`src/rtl/serial_adder.sv`:
```
// Bit-serial W-bit adder: one full-adder slice plus a carry flop, LSB first.
// Result, carry-out and signed overflow are registered at the final bit edge.
module serial_adder #(
    parameter int W = 8
) (
    input  logic         clk,
    input  logic         rst,
    input  logic         start,
    input  logic [W-1:0] a,
    input  logic [W-1:0] b,
    input  logic         cin,
    output logic         busy,
    output logic         done,
    output logic [W-1:0] sum,
    output logic         cout,
    output logic         ovf
);

    localparam int CW = $clog2(W + 1);
    localparam logic [CW-1:0] LAST = CW'(W - 1);

    typedef enum logic [1:0] {
        IDLE = 2'd0,
        RUN  = 2'd1,
        DONE = 2'd2
    } state_t;

    state_t        state_q, state_d;
    logic [W-1:0]  a_sr_q, a_sr_d;
    logic [W-1:0]  b_sr_q, b_sr_d;
    logic [W-1:0]  s_sr_q, s_sr_d;
    logic          carry_q, carry_d;
    logic [CW-1:0] cnt_q, cnt_d;
    logic [W-1:0]  sum_q, sum_d;
    logic          cout_q, cout_d;
    logic          ovf_q, ovf_d;

    logic          bit_s;
    logic          bit_c;
    logic [W-1:0]  s_shift;

    always_comb begin
        state_d = state_q;
        a_sr_d  = a_sr_q;
        b_sr_d  = b_sr_q;
        s_sr_d  = s_sr_q;
        carry_d = carry_q;
        cnt_d   = cnt_q;
        sum_d   = sum_q;
        cout_d  = cout_q;
        ovf_d   = ovf_q;

        bit_s = a_sr_q[0] ^ b_sr_q[0] ^ carry_q;
        bit_c = (a_sr_q[0] & b_sr_q[0]) | (a_sr_q[0] & carry_q) | (b_sr_q[0] & carry_q);

        // Written as shift-then-insert so the W=1 case needs no special slice.
        s_shift        = s_sr_q >> 1;
        s_shift[W-1]   = bit_s;

        case (state_q)
            IDLE: begin
                if (start) begin
                    a_sr_d  = a;
                    b_sr_d  = b;
                    carry_d = cin;
                    cnt_d   = '0;
                    state_d = RUN;
                end
            end
            RUN: begin
                a_sr_d  = a_sr_q >> 1;
                b_sr_d  = b_sr_q >> 1;
                s_sr_d  = s_shift;
                carry_d = bit_c;
                cnt_d   = cnt_q + CW'(1);
                if (cnt_q == LAST) begin
                    // carry_q here is the carry into the MSB slice.
                    sum_d   = s_shift;
                    cout_d  = bit_c;
                    ovf_d   = carry_q ^ bit_c;
                    state_d = DONE;
                end
            end
            DONE: begin
                state_d = IDLE;
            end
            default: begin
                state_d = IDLE;
            end
        endcase
    end

    always_ff @(posedge clk or posedge rst) begin
        if (rst) begin
            state_q <= IDLE;
            a_sr_q  <= '0;
            b_sr_q  <= '0;
            s_sr_q  <= '0;
            carry_q <= 1'b0;
            cnt_q   <= '0;
            sum_q   <= '0;
            cout_q  <= 1'b0;
            ovf_q   <= 1'b0;
        end else begin
            state_q <= state_d;
            a_sr_q  <= a_sr_d;
            b_sr_q  <= b_sr_d;
            s_sr_q  <= s_sr_d;
            carry_q <= carry_d;
            cnt_q   <= cnt_d;
            sum_q   <= sum_d;
            cout_q  <= cout_d;
            ovf_q   <= ovf_d;
        end
    end

    assign busy = (state_q != IDLE);
    assign done = (state_q == DONE);
    assign sum  = sum_q;
    assign cout = cout_q;
    assign ovf  = ovf_q;

endmodule

```
`config.mk`:
```
export PLATFORM = asap7
export DESIGN_NAME = serial_adder
export DESIGN_NICKNAME = d
export VERILOG_FILES = /design/src/rtl/serial_adder.sv
export SDC_FILE = /design/constraint.sdc
export NUM_CORES = 1
export LEC_CHECK = 0
export ABC_AREA = 1
export CAP_MARGIN = 15
export CORE_ASPECT_RATIO = 0.5
export CORE_MARGIN = 2
export CORE_UTILIZATION = 65
export CORNER = TC
export DETAILED_ROUTE_END_ITERATION = 7
export DONT_BUFFER_PORTS = 1
export HOLD_SLACK_MARGIN = 6.0
export PLACE_DENSITY = 0.91
export SLEW_MARGIN = 20
export SYNTH_ARGS = -nofsm -noshare
export SYNTH_HDL_FRONTEND = slang
export SYNTH_SLANG_ARGS = --single-unit
```
`constraint.sdc`:
```
# times in ps, capacitances in fF
create_clock -name clk -period 540 [get_ports clk]
set_input_delay 27 -clock clk [delete_from_list [all_inputs] [get_ports clk]]
set_output_delay 27 -clock clk [all_outputs]
set_load 1 [all_outputs]
```
==> impl_metrics.xml, run 1 <==
<?xml version="1.0" encoding="UTF-8"?>
<metrics>
  <group name="status">
    <metric name="status" unit="">finished clean</metric>
  </group>
  <group name="floorplanning">
    <metric name="die_width" unit="um">14.10</metric>
    <metric name="design.portCount" unit="">32</metric>
    <metric name="std_cell_rows" unit="">18</metric>
    <metric name="core" unit="um2">48.81</metric>
    <metric name="initial_utilization" unit="%">67.92</metric>
    <metric name="die-area" unit="um2">127.6</metric>
    <metric name="die_h" unit="um">9.050</metric>
  </group>
  <group name="route">
    <metric name="post_drt_wl_per_cell" unit="um">1.703</metric>
    <metric name="detail_route.vias_per_cell" unit="">6.199</metric>
    <metric name="vias" unit="">2213</metric>
    <metric name="routed_wirelength" unit="um">608</metric>
    <metric name="drcViolationCount" unit="">0</metric>
    <metric name="detail_route.iter0.violations" unit="">111</metric>
    <metric name="drtAntennaViolNets" unit="">0</metric>
    <metric name="detailedRoute.firstPassIterationCount" unit="">3</metric>
  </group>
  <group name="sta">
    <metric name="finClkSkew" unit="ps">5.587</metric>
    <metric name="timing.final.max_slew_violations" unit="">0</metric>
    <metric name="layout_worst_path_cycle_share" unit="%">60.75</metric>
    <metric name="tightestPinTransition" unit="ps">208.1</metric>
    <metric name="slew_headroom" unit="%">34.97</metric>
    <metric name="unrepaired_setup_endpoints_after_global_routing" unit="">no</metric>
    <metric name="hold_ws" unit="ps">7.778</metric>
    <metric name="setup_tns" unit="ps">0</metric>
    <metric name="setup_viol_count_final" unit="">0</metric>
    <metric name="hold_viol_final" unit="">0</metric>
    <metric name="finalWorstPathRequiredPeriod" unit="ps">328.0</metric>
    <metric name="fmax" unit="GHz">3.049</metric>
  </group>
  <group name="synthesis">
    <metric name="synth.avg_cell_area" unit="um2">0.1442</metric>
    <metric name="synth_seq_cells" unit="">40</metric>
    <metric name="ys_top_cells_by_area" unit="">DFFASRHQNx1_ASAP7_75t_R 46%, NOR2x1_ASAP7_75t_R 11%, NAND2x1_ASAP7_75t_R 8.2%</metric>
    <metric name="syn_area" unit="um2">33.16</metric>
    <metric name="ys_seq_area_share" unit="%">45.73</metric>
    <metric name="synth_warnings" unit="">1</metric>
    <metric name="netlist-cell-type-count" unit="">23</metric>
    <metric name="synthesis.instances" unit="">230</metric>
    <metric name="share_of_flip_flops_with_an_asynchronous_set_or_reset_after_synthesis" unit="%">100.0</metric>
    <metric name="yosys_most_used_dff" unit="">DFFASRHQNx1_ASAP7_75t_R</metric>
    <metric name="post-synth-top-area-fraction" unit="%">45.73</metric>
    <metric name="synth_top_cell_by_area" unit="">DFFASRHQNx1_ASAP7_75t_R</metric>
  </group>
  <group name="setup_path">
    <metric name="worstPathArrival" unit="ps">369</metric>
    <metric name="worstSetupEndpoint" unit="">b_sr_q[5]</metric>
    <metric name="timing.critical_path.slowest_cell_delay" unit="ps">94</metric>
    <metric name="crit_top_cell" unit="">BUFx2_ASAP7_75t_R</metric>
    <metric name="worstSetupStartpointType" unit="">register</metric>
    <metric name="critical_path.cell_chain" unit="">NAND2x2 &gt; BUFx3 &gt; NAND2x1 &gt; BUFx2 &gt; AOI21x1 &gt; BUFx2</metric>
    <metric name="crit_fanout" unit="">56</metric>
    <metric name="r2r.worst_path.cells" unit="">6</metric>
    <metric name="reg2reg_slack" unit="ps">212</metric>
    <metric name="cp.buffers_inverters" unit="">3</metric>
    <metric name="crit_start" unit="">state_q[1]</metric>
    <metric name="crit-reg2reg-launch" unit="">state_q[1]</metric>
    <metric name="critical_path_cell_count" unit="">6</metric>
    <metric name="critPathCaptureType" unit="">register</metric>
    <metric name="critical_path.reg2reg.endpoint" unit="">b_sr_q[5]</metric>
    <metric name="worst-endpoint-required" unit="ps">581</metric>
    <metric name="timing.setup.critical_path_class" unit="">reg2reg</metric>
    <metric name="timing.critical_path.slowest_stage_cell" unit="">BUFx3_ASAP7_75t_R</metric>
    <metric name="critical-path-top-delay-family" unit="">buffers and inverters</metric>
  </group>
  <group name="placement">
    <metric name="routabilityCongestion" unit="">0.5616</metric>
    <metric name="detailedPlacementHpwl" unit="um">370.7</metric>
    <metric name="place.port_buffers" unit="">0</metric>
  </group>
  <group name="min_path">
    <metric name="holdCritPathClass" unit="">in2async</metric>
  </group>
  <group name="cts">
    <metric name="cts_buffer_depth" unit="">2</metric>
    <metric name="clkTransAtPathRegs" unit="ps">36</metric>
    <metric name="clock_tree.root_cell" unit="">BUFx2_ASAP7_75t_R</metric>
    <metric name="number_of_h_tree_levels" unit="">2</metric>
    <metric name="cts_tree" unit="">built</metric>
    <metric name="cts_made_buffers" unit="">5</metric>
    <metric name="worstSkewPairLatency" unit="ps">55</metric>
    <metric name="tritoncts_num_sinks" unit="">40</metric>
  </group>
  <group name="final_layout">
    <metric name="drive_above_1_share" unit="%">27.73</metric>
    <metric name="antenna_cells" unit="">0</metric>
    <metric name="final_layout_net_count" unit="">341</metric>
    <metric name="area_delta_synth_final" unit="%">17.63</metric>
    <metric name="final_core_util" unit="%">79.90</metric>
    <metric name="fillers" unit="">200</metric>
  </group>
  <group name="grt">
    <metric name="grt-ovfl-total" unit="">0</metric>
    <metric name="global_route.usage.total" unit="%">6.131</metric>
    <metric name="first_global_vias" unit="">2101</metric>
    <metric name="grt_start_max_net_pins" unit="">57</metric>
    <metric name="wire_length_of_the_first_global_routing_pass" unit="mm">1.002</metric>
  </group>
  <group name="pwr">
    <metric name="power_per_cell_area" unit="nW/um2">12450</metric>
    <metric name="total_switching_power" unit="W">0.0002108</metric>
    <metric name="fraction_of_power_consumed_by_the_clock_network" unit="%">10.1</metric>
    <metric name="comb_power_share" unit="%">55.5</metric>
    <metric name="power.internal" unit="W">0.0002746</metric>
    <metric name="power.share.switching" unit="%">43.43</metric>
    <metric name="worst_ir_drop_vdd" unit="V">0.004447</metric>
    <metric name="share_of_power_burned_in_registers" unit="%">34.4</metric>
    <metric name="total_leakage_power" unit="nW">24.46</metric>
  </group>
  <group name="flow_run">
    <metric name="max_cap_violations" unit="">0</metric>
  </group>
</metrics>
## timing repair
item                                   CTS  global route
setup buffers                            0             0
hold buffers                            53             0
setup endpoints to repair                0             0
resized for setup                        0             0
endpoints found under the hold margin   58             0
## per-stage QoR
stage	instance area [um2]	total power [W]	worst slack [ps]	instances
2_1_floorplan	34.86	0.0003975	331.4	269
3_3_place_gp	34.42	0.0003876	263.4	296
3_5_place_dp	34.42	0.0003942	255.4	296
4_1_cts	39.00	0.0004800	227.0	357
5_1_grt	39.00	0.0005033	204.1	357
6_report	39.00	0.0004854	212.0	357
## layer usage
layer  wire length, um  part of all wire (%)  track usage (%)
M4                  87                    14            3.293
M3                 313                    51            12.86
M7                   0                     0                0
M6                   0                     0                0
M2                 185                    30            12.09
M5                  21                   3.5            1.642
## cell usage in the layout (no fill, tap or decap), types with 2 or more instances in the layout
cell type / instances
BUFx2_ASAP7_75t_R: 59
NOR2x1_ASAP7_75t_R: 43
DFFASRHQNx1_ASAP7_75t_R: 40
TIEHIx1_ASAP7_75t_R: 40
NAND2x1_ASAP7_75t_R: 31
INVx1_ASAP7_75t_R: 30
AOI21x1_ASAP7_75t_R: 16
AND2x2_ASAP7_75t_R: 15
OAI21x1_ASAP7_75t_R: 12
NAND3x1_ASAP7_75t_R: 10
AO21x1_ASAP7_75t_R: 8
AO22x2_ASAP7_75t_R: 3
BUFx3_ASAP7_75t_R: 3
INVx3_ASAP7_75t_R: 2
XOR2x2_ASAP7_75t_R: 2
## power groups by stage
stage | Combinational (W) | Sequential, W | Clock (W)
after detailed placement | 0.000225 | 0.000169 | 0
after floorplan | 0.000232 | 0.000166 | 0
after global placement | 0.000220 | 0.000168 | 0
final | 0.000269 | 0.000167 | 0.0000489
after CTS | 0.000265 | 0.000166 | 0.0000485
after global routing | 0.000283 | 0.000169 | 0.0000517
## cell type report
type	instances	area [um2]	share of cell area, %
clock buffers	7	0.6415	1.645
clock inverters	1	0.07290	0.1869
inverters	32	1.443	3.701
multi-input cells	145	14.76	37.83
flip-flops and latches	40	15.16	38.88
well taps	36	1.050	2.692
tie cells	40	1.750	4.486
repair buffers	56	4.126	10.58
## worst register-to-register path, stage delays in order, from the launching register on
cell	delay [ps]
DFFASRHQNx1_ASAP7_75t_R	92
NAND2x2_ASAP7_75t_R	27
BUFx3_ASAP7_75t_R	94
NAND2x1_ASAP7_75t_R	41
BUFx2_ASAP7_75t_R	29
AOI21x1_ASAP7_75t_R	12
BUFx2_ASAP7_75t_R	20
## synthesized netlist by cell type, types with 2 or more instances
| cell | n |
|---|---|
| NOR2x1_ASAP7_75t_R | 43 |
| BUFx6f_ASAP7_75t_R | 5 |
| BUFx12f_ASAP7_75t_R | 2 |
| INVx1_ASAP7_75t_R | 30 |
| AOI21x1_ASAP7_75t_R | 16 |
| NAND2x1_ASAP7_75t_R | 31 |
| AND2x2_ASAP7_75t_R | 15 |
| XOR2x2_ASAP7_75t_R | 2 |
| AO22x2_ASAP7_75t_R | 3 |
| NAND3x1_ASAP7_75t_R | 10 |
| AO21x1_ASAP7_75t_R | 8 |
| BUFx4f_ASAP7_75t_R | 2 |
| OAI21x1_ASAP7_75t_R | 12 |
| BUFx3_ASAP7_75t_R | 3 |
| DFFASRHQNx1_ASAP7_75t_R | 40 |
## worst min-delay path by stage
| stage | start | depth (start not counted) | slack (ps) | end |
|---|---|---|---|---|
| 2_1_floorplan | a[7] | 1 | 33 | a_sr_q[7] |
| 3_3_place_gp | a[7] | 1 | 34 | a_sr_q[7] |
| 3_5_place_dp | a[7] | 1 | 34 | a_sr_q[7] |
| 4_1_cts | rst | 3 | 9 | sum[2] |
| 5_1_grt | rst | 3 | 6 | s_sr_q[4] |
| 6_report | rst | 3 | 8 | sum[4] |
## state kept, by name, summed over array words and instances, names as in the netlist
name,cells
a_sr_q,8
b_sr_q,8
sum,8
s_sr_q,7
cnt_q,4
state_q,2
carry_q,1
cout,1
ovf,1
## cells by family after synthesis
logic type | count (synthesis) | synth area share (%)
simple gates | 101 | 29.02
buf+inv | 44 | 9.631
compound gates | 41 | 13.90
flops | 40 | 45.73
xor+xnor | 2 | 0.9675
fa+ha+maj | 1 | 0.6157
other cells | 1 | 0.1319
Power figures use the tool's default switching activity.
==> run 2: changes to the inputs <==
--- a/config.mk
+++ b/config.mk
@@ -5,16 +5,16 @@
 export SDC_FILE = /design/constraint.sdc
 export NUM_CORES = 1
 export LEC_CHECK = 0
-export ABC_AREA = 1
+export ABC_AREA = 0
 export CAP_MARGIN = 15
 export CORE_ASPECT_RATIO = 0.5
 export CORE_MARGIN = 2
-export CORE_UTILIZATION = 65
+export CORE_UTILIZATION = 56
 export CORNER = TC
 export DETAILED_ROUTE_END_ITERATION = 7
 export DONT_BUFFER_PORTS = 1
 export HOLD_SLACK_MARGIN = 6.0
-export PLACE_DENSITY = 0.91
+export PLACE_DENSITY = 0.84
 export SLEW_MARGIN = 20
 export SYNTH_ARGS = -nofsm -noshare
 export SYNTH_HDL_FRONTEND = slang
==> constraint.sdc (replaced) <==
# times in ps, capacitances in fF
create_clock -name clk -period 300 [get_ports clk]
set_input_delay 15 -clock clk [delete_from_list [all_inputs] [get_ports clk]]
set_output_delay 15 -clock clk [all_outputs]
set_load 1 [all_outputs]
==> run 2 against run 1 <==
- clock skew is 0.49 ps lower
- largest cell class unchanged
- die area is 3.2% higher
- via count is 9.3% lower
- first-iteration DRC count is 38% lower
==> impl_metrics.xml, run 2 <==
<?xml version="1.0" encoding="UTF-8"?>
<metrics>
  <group name="synthesis">
    <metric name="ys_top_cells_by_count" unit="">40 x DFFASRHQNx1_ASAP7_75t_R, 33 x INVx1_ASAP7_75t_R, 22 x AOI21x1_ASAP7_75t_R</metric>
    <metric name="syn_area" unit="um2">30.01</metric>
    <metric name="ys_seq_area_share" unit="%">50.53</metric>
    <metric name="ys_top_cells_by_area" unit="">DFFASRHQNx1_ASAP7_75t_R 51%, AOI21x1_ASAP7_75t_R 8.6%, OA211x2_ASAP7_75t_R 5.8%</metric>
    <metric name="synth.avg_cell_area" unit="um2">0.1515</metric>
    <metric name="synthesis.instances" unit="">198</metric>
    <metric name="share_of_flip_flops_with_an_asynchronous_set_or_reset_after_synthesis" unit="%">100.0</metric>
    <metric name="synth_warnings" unit="">1</metric>
    <metric name="synth_seq_cells" unit="">40</metric>
    <metric name="post-synth-top-area-fraction" unit="%">50.53</metric>
    <metric name="yosys_most_used_dff" unit="">DFFASRHQNx1_ASAP7_75t_R</metric>
    <metric name="yosys.cell_count.top_type" unit="">DFFASRHQNx1_ASAP7_75t_R</metric>
    <metric name="netlist-cell-type-count" unit="">27</metric>
    <metric name="synth_top_cell_by_area" unit="">DFFASRHQNx1_ASAP7_75t_R</metric>
  </group>
  <group name="placement">
    <metric name="routabilityCongestion" unit="">0.5527</metric>
    <metric name="place_area" unit="um2">31.89</metric>
    <metric name="place.port_buffers" unit="">0</metric>
    <metric name="detailedPlacementHpwl" unit="um">374.4</metric>
  </group>
  <group name="flow_run">
    <metric name="max_cap_violations" unit="">0</metric>
  </group>
  <group name="cts">
    <metric name="cts_buffer_depth" unit="">2</metric>
    <metric name="clock_tree.root_cell" unit="">BUFx2_ASAP7_75t_R</metric>
    <metric name="worstSkewPairLatency" unit="ps">54</metric>
    <metric name="clkTransAtPathRegs" unit="ps">37</metric>
    <metric name="cts_tree" unit="">built</metric>
    <metric name="tritoncts_num_sinks" unit="">40</metric>
    <metric name="number_of_h_tree_levels" unit="">2</metric>
    <metric name="postCtsResizedCells" unit="">0</metric>
    <metric name="postCtsSetupBuffers" unit="">0</metric>
    <metric name="cts_made_buffers" unit="">5</metric>
    <metric name="cts_hold_buf" unit="">41</metric>
  </group>
  <group name="status">
    <metric name="status" unit="">finished clean</metric>
  </group>
  <group name="pwr">
    <metric name="comb_power_share" unit="%">50.0</metric>
    <metric name="share_of_power_burned_in_registers" unit="%">39.0</metric>
    <metric name="power.internal" unit="W">0.0005218</metric>
    <metric name="worst_ir_drop_vdd" unit="V">0.009626</metric>
    <metric name="total_switching_power" unit="W">0.0003094</metric>
    <metric name="fin_total_pwr" unit="W">0.0008312</metric>
    <metric name="fraction_of_power_consumed_by_the_clock_network" unit="%">11.0</metric>
    <metric name="power_per_cell_area" unit="nW/um2">23260</metric>
    <metric name="power.share.switching" unit="%">37.22</metric>
    <metric name="total_leakage_power" unit="nW">22.69</metric>
  </group>
  <group name="final_layout">
    <metric name="drive_above_1_share" unit="%">33.45</metric>
    <metric name="final_layout_net_count" unit="">301</metric>
    <metric name="mostFrequentLayoutCells" unit="">47 x BUFx2_ASAP7_75t_R, 40 x DFFASRHQNx1_ASAP7_75t_R, 40 x TIEHIx1_ASAP7_75t_R</metric>
    <metric name="area_delta_synth_final" unit="%">19.09</metric>
    <metric name="most_common_library_cell_in_the_layout_ignoring_fill_and_taps" unit="">BUFx2_ASAP7_75t_R</metric>
    <metric name="final_cell_area" unit="um2">35.74</metric>
    <metric name="antenna_cells" unit="">0</metric>
    <metric name="final_core_util" unit="%">71.67</metric>
  </group>
  <group name="sta">
    <metric name="fmax" unit="GHz">3.665</metric>
    <metric name="timing.final.max_slew_violations" unit="">0</metric>
    <metric name="slew_headroom" unit="%">59.83</metric>
    <metric name="setup_tns" unit="ps">0</metric>
    <metric name="tightestPinTransition" unit="ps">128.5</metric>
    <metric name="finClkSkew" unit="ps">5.092</metric>
    <metric name="hold_viol_final" unit="">0</metric>
    <metric name="unrepaired_setup_endpoints_after_global_routing" unit="">no</metric>
    <metric name="layout_worst_path_cycle_share" unit="%">90.94</metric>
    <metric name="finalWorstPathRequiredPeriod" unit="ps">272.8</metric>
    <metric name="setup_viol_count_final" unit="">0</metric>
  </group>
  <group name="setup_path">
    <metric name="critical-path-top-delay-family" unit="">compound AO/OA/AOI/OAI gates</metric>
    <metric name="critical_path_cell_count" unit="">5</metric>
    <metric name="worstSetupStartpointType" unit="">register</metric>
    <metric name="timing.critical_path.slowest_cell_delay" unit="ps">91</metric>
    <metric name="critPathCaptureType" unit="">register</metric>
    <metric name="crit_fanout" unit="">17</metric>
    <metric name="critical_path.cell_chain" unit="">BUFx6f &gt; OA21x2 &gt; OA211x2 &gt; AOI21x1 &gt; BUFx2</metric>
    <metric name="cp.buffers_inverters" unit="">2</metric>
    <metric name="crit-reg2reg-launch" unit="">state_q[1]</metric>
    <metric name="timing.critical_path.slowest_stage_cell" unit="">DFFASRHQNx1_ASAP7_75t_R</metric>
    <metric name="r2r.worst_path.cells" unit="">5</metric>
    <metric name="worst-endpoint-required" unit="ps">337</metric>
    <metric name="crit_start" unit="">state_q[1]</metric>
    <metric name="timing.setup.critical_path_class" unit="">reg2reg</metric>
    <metric name="worstPathArrival" unit="ps">310</metric>
  </group>
  <group name="grt">
    <metric name="global_route.usage.total" unit="%">5.075</metric>
    <metric name="grt_start_max_net_pins" unit="">41</metric>
    <metric name="grt-ovfl-total" unit="">0</metric>
    <metric name="wire_length_of_the_first_global_routing_pass" unit="um">902</metric>
    <metric name="first_global_vias" unit="">1887</metric>
  </group>
  <group name="floorplanning">
    <metric name="initial_utilization" unit="%">60.18</metric>
    <metric name="core" unit="um2">49.86</metric>
    <metric name="die_h" unit="um">9.176</metric>
    <metric name="die_width" unit="um">14.35</metric>
    <metric name="die-area" unit="um2">131.7</metric>
    <metric name="std_cell_rows" unit="">18</metric>
    <metric name="design.portCount" unit="">32</metric>
  </group>
  <group name="route">
    <metric name="routedLengthm2" unit="um">189</metric>
    <metric name="drcViolationCount" unit="">0</metric>
    <metric name="vias" unit="">2008</metric>
    <metric name="routed_wirelength" unit="um">544</metric>
    <metric name="post_drt_wl_per_cell" unit="um">1.716</metric>
    <metric name="detail_route.iter0.violations" unit="">69</metric>
    <metric name="route.m3.wl" unit="um">275</metric>
    <metric name="drtAntennaViolNets" unit="">0</metric>
    <metric name="detail_route.vias_per_cell" unit="">6.334</metric>
    <metric name="m4WireLength" unit="um">54</metric>
    <metric name="detailedRoute.firstPassIterationCount" unit="">4</metric>
  </group>
  <group name="min_path">
    <metric name="holdCritPathClass" unit="">in2async</metric>
  </group>
</metrics>
[run 2: cell types whose count changed after synthesis, moves of 4 or more]
cell	before	now
BUFx2_ASAP7_75t_R	0	4
AND2x2_ASAP7_75t_R	15	2
AND3x1_ASAP7_75t_R	1	11
AO21x1_ASAP7_75t_R	8	4
OA211x2_ASAP7_75t_R	0	15
OA21x2_ASAP7_75t_R	1	15
NAND2x1_ASAP7_75t_R	31	13
AOI21x1_ASAP7_75t_R	16	22
OAI21x1_ASAP7_75t_R	12	3
NAND3x1_ASAP7_75t_R	10	0
OR3x1_ASAP7_75t_R	0	16
NOR2x1_ASAP7_75t_R	43	2
[run 2: logic make-up after synthesis]
group | synth area share (%)
xor+xnor | 0.5345
buf+inv | 10.30
compound gates | 22.74
fa+ha+maj | 0.6803
flops | 50.53
simple gates | 15.06
other cells | 0.1458
[run 2: worst paths after layout]
kind / end / slack (ps)
worst min-delay path: sum[6] / 8
max in group asynchronous: b_sr_q[3] / 252
min in group clk: a_sr_q[6] / 9
worst min register to register: a_sr_q[4] / 54
worst max-delay path: b_sr_q[1] / 27
worst max register to register: b_sr_q[1] / 27
[run 2: through the flow]
stage | setup slack [ps] | std cells | hold slack, ps
2_1_floorplan | 71.40 | 237 | 37.82
3_3_place_gp | 47.92 | 267 | 39.43
3_5_place_dp | 40.72 | 267 | 40.67
4_1_cts | 31.74 | 316 | 7.258
5_1_grt | 17.53 | 317 | 6.858
6_report | 27.18 | 317 | 8.168
[run 2: area by class of cell]
cell class | instances | area (um2)
Clock buffer | 7 | 0.7144
Timing Repair Buffer | 47 | 3.616
Multi-Input combinational cell | 111 | 11.71
Tap cell | 36 | 1.050
Tie cell | 40 | 1.750
Fill cell | 255 | 14.13
Inverter | 35 | 1.662
Sequential cell | 40 | 15.16
Clock inverter | 1 | 0.07290
[run 2: worst min-delay path: stages]
cell	delay, ps
BUFx2_ASAP7_75t_R	15
INVx1_ASAP7_75t_R	6
BUFx2_ASAP7_75t_R	16
BUFx3_ASAP7_75t_R	50
[run 2: power by group through the flow]
stage          Combinational, W  Clock [W]  Sequential, W
2_1_floorplan          0.000369          0       0.000324
3_3_place_gp           0.000375          0       0.000328
3_5_place_dp           0.000383          0       0.000331
4_1_cts                0.000415  0.0000924       0.000324
5_1_grt                0.000439  0.0000971       0.000329
6_report               0.000415  0.0000915       0.000324
[run 2: routing by layer]
layer | share of wire (%) | GRT usage [%]
M2 | 35 | 10.99
M3 | 51 | 9.936
M4 | 9.9 | 1.891
M5 | 4.4 | 1.900
M6 | 0 | 0
M7 | 0 | 0
==> run 3: changes to the inputs <==
--- a/config.mk
+++ b/config.mk
@@ -8,7 +8,6 @@
 export ABC_AREA = 0
 export CAP_MARGIN = 15
 export CORE_ASPECT_RATIO = 0.5
-export CORE_MARGIN = 2
 export CORE_UTILIZATION = 56
 export CORNER = TC
 export DETAILED_ROUTE_END_ITERATION = 7
==> run 3 against run 2 <==
- utilization decreased by 1.0 points
- worst setup slack improved by 18 ps
- via count increased by 1.4%
- non-clock buffer count decreased by 1
- wire length decreased by 6.1%
- global-route usage increased by 2.6 points
- die area decreased by 33%
- cell count decreased by 0.63%
- sequential share of layout area increased by 0.40 points
- cell area decreased by 0.94%
- register-to-register slack improved by 18 ps
- clock skew decreased by 0.25 ps
- largest cell class unchanged
==> impl_metrics.xml, run 3 (synthesis results as in run 2) <==
<?xml version="1.0" encoding="UTF-8"?>
<metrics>
  <group name="final_layout">
    <metric name="drive_above_1_share" unit="%">32.97</metric>
    <metric name="fillers" unit="">237</metric>
    <metric name="area_delta_synth_final" unit="%">17.98</metric>
    <metric name="mostFrequentLayoutCells" unit="">47 x BUFx2_ASAP7_75t_R, 40 x DFFASRHQNx1_ASAP7_75t_R, 40 x TIEHIx1_ASAP7_75t_R</metric>
    <metric name="antenna_cells" unit="">0</metric>
    <metric name="final_cell_area" unit="um2">35.40</metric>
    <metric name="final_layout_net_count" unit="">300</metric>
    <metric name="most_common_library_cell_in_the_layout_ignoring_fill_and_taps" unit="">BUFx2_ASAP7_75t_R</metric>
  </group>
  <group name="sta">
    <metric name="setup_viol_count_final" unit="">0</metric>
    <metric name="tightestPinTransition" unit="ps">120.6</metric>
    <metric name="timing.final.max_slew_violations" unit="">0</metric>
    <metric name="fmax" unit="GHz">3.923</metric>
    <metric name="finalWorstPathRequiredPeriod" unit="ps">254.9</metric>
    <metric name="hold_viol_final" unit="">0</metric>
    <metric name="unrepaired_setup_endpoints_after_global_routing" unit="">no</metric>
    <metric name="setup_tns" unit="ps">0</metric>
    <metric name="slew_headroom" unit="%">62.31</metric>
    <metric name="finClkSkew" unit="ps">4.845</metric>
    <metric name="layout_worst_path_cycle_share" unit="%">84.96</metric>
  </group>
  <group name="floorplanning">
    <metric name="die_h" unit="um">7.176</metric>
    <metric name="die-area" unit="um2">88.63</metric>
    <metric name="initial_utilization" unit="%">59.86</metric>
    <metric name="std_cell_rows" unit="">18</metric>
    <metric name="core" unit="um2">50.13</metric>
    <metric name="die_width" unit="um">12.35</metric>
    <metric name="design.portCount" unit="">32</metric>
  </group>
  <group name="route">
    <metric name="routed_wirelength" unit="um">511</metric>
    <metric name="m4WireLength" unit="um">61</metric>
    <metric name="routedLengthm2" unit="um">173</metric>
    <metric name="vias" unit="">2036</metric>
    <metric name="detail_route.vias_per_cell" unit="">6.463</metric>
    <metric name="drtAntennaViolNets" unit="">0</metric>
    <metric name="route.m3.wl" unit="um">254</metric>
    <metric name="detail_route.iter0.violations" unit="">90</metric>
    <metric name="post_drt_wl_per_cell" unit="um">1.622</metric>
    <metric name="drcViolationCount" unit="">0</metric>
    <metric name="detailedRoute.firstPassIterationCount" unit="">3</metric>
  </group>
  <group name="setup_path">
    <metric name="crit_fanout" unit="">17</metric>
    <metric name="critPathCaptureType" unit="">register</metric>
    <metric name="timing.setup.critical_path_class" unit="">reg2reg</metric>
    <metric name="worstPathArrival" unit="ps">292</metric>
    <metric name="timing.critical_path.slowest_cell_delay" unit="ps">69</metric>
    <metric name="critical_path.cell_chain" unit="">BUFx3 &gt; OA21x2 &gt; OA211x2 &gt; AOI21x1 &gt; BUFx2</metric>
    <metric name="worst-endpoint-required" unit="ps">337</metric>
    <metric name="worstSetupStartpointType" unit="">register</metric>
    <metric name="timing.critical_path.slowest_stage_cell" unit="">DFFASRHQNx1_ASAP7_75t_R</metric>
  </group>
  <group name="grt">
    <metric name="wire_length_of_the_first_global_routing_pass" unit="um">868</metric>
    <metric name="grt-ovfl-total" unit="">0</metric>
    <metric name="global_route.usage.total" unit="%">7.649</metric>
    <metric name="grt_start_max_net_pins" unit="">41</metric>
    <metric name="first_global_vias" unit="">1930</metric>
  </group>
  <group name="cts">
    <metric name="tritoncts_num_sinks" unit="">40</metric>
    <metric name="postCtsSetupBuffers" unit="">0</metric>
    <metric name="postCtsResizedCells" unit="">0</metric>
    <metric name="worstSkewPairLatency" unit="ps">53</metric>
    <metric name="cts_made_buffers" unit="">5</metric>
    <metric name="cts_buffer_depth" unit="">2</metric>
    <metric name="clock_tree.root_cell" unit="">BUFx2_ASAP7_75t_R</metric>
    <metric name="clkTransAtPathRegs" unit="ps">35</metric>
    <metric name="cts_tree" unit="">built</metric>
    <metric name="number_of_h_tree_levels" unit="">2</metric>
  </group>
  <group name="pwr">
    <metric name="total_leakage_power" unit="nW">22.17</metric>
    <metric name="worst_ir_drop_vdd" unit="V">0.01035</metric>
    <metric name="power_per_cell_area" unit="nW/um2">23110</metric>
  </group>
  <group name="placement">
    <metric name="place.port_buffers" unit="">0</metric>
    <metric name="routabilityCongestion" unit="">0.4818</metric>
    <metric name="place_area" unit="um2">31.77</metric>
    <metric name="detailedPlacementHpwl" unit="um">345.1</metric>
  </group>
  <group name="min_path">
    <metric name="holdCritPathClass" unit="">in2async</metric>
  </group>
  <group name="status">
    <metric name="status" unit="">finished clean</metric>
  </group>
  <group name="flow_run">
    <metric name="max_cap_violations" unit="">0</metric>
  </group>
</metrics>
==> run 3: cell count changes in the layout (fill, tap and decap cells not counted) <==
| cell | previous run | this run |
|---|---|---|
| BUFx10_ASAP7_75t_R | 0 | 1 |
| BUFx6f_ASAP7_75t_R | 2 | 0 |
| BUFx3_ASAP7_75t_R | 3 | 5 |
| INVx3_ASAP7_75t_R | 2 | 1 |
| BUFx8_ASAP7_75t_R | 2 | 0 |
==> run 3: stage by stage <==
step                      util (%)  setup slack, ps  hold slack [ps]  instances  total power [W]
final                        70.62            45.11            9.525        315        0.0008180
after global routing         70.62            39.63            6.558        315        0.0008484
after CTS                    70.62            48.04            8.819        315        0.0008175
after detailed placement     63.38            58.01            39.01        267        0.0007082
after global placement       63.38            63.89            38.78        267        0.0006981
after floorplan                  -            71.40            37.82        237        0.0006926
==> run 3: critical path: cells and delay by family, from the launching register on <==
family	cells	cell delay, ps
AOI/OAI and AO/OA	3	106
DFF	1	69
buffers and inverters	2	60
==> run 3: routing by layer <==
layer  vias to the layer above  part of all wire (%)  GRT usage, %
M7                           -                     0             0
M6                           0                     0             0
M5                           0                   4.1         2.079
M4                          23                    12         3.077
M3                         135                    50         15.75
M2                        1107                    34         16.62
M1                         771                     -             -
==> run 3: path summary, 6_finish.rpt <==
path,from,end,slack [ps],cells past startpoint
hold / removal,rst,sum[5],10,4
hold reg to reg,a_sr_q[6],a_sr_q[6],55,1
max in group asynchronous,rst,a_sr_q[5],253,4
min in group clk,a[3],a_sr_q[3],10,5
setup reg to reg,state_q[1],carry_q,45,5
setup / recovery,state_q[1],carry_q,45,5
==> run 3: what timing repair did <==
action                                  in CTS  in global routing
hold buffers                                41                  0
hold endpoints to repair                    61                  0
endpoints found under the setup margin       0                  0
==> run 3: cell type report <==
cell class / instances / area (um2) / area share, %
Sequential cell: 40 / 15.16 / 42.83
Multi-Input combinational cell: 111 / 11.71 / 33.07
Timing Repair Buffer: 46 / 3.426 / 9.679
Tie cell: 40 / 1.750 / 4.942
Inverter: 35 / 1.662 / 4.695
Tap cell: 36 / 1.050 / 2.965
Clock buffer: 7 / 0.6415 / 1.812
==> run 3: power by group <==
part	switching [W]	internal, W	leakage, nW
combinational	0.000203	0.000210	14.3
clock	0.0000486	0.0000342	0.716
sequential	0.0000547	0.000268	7.15
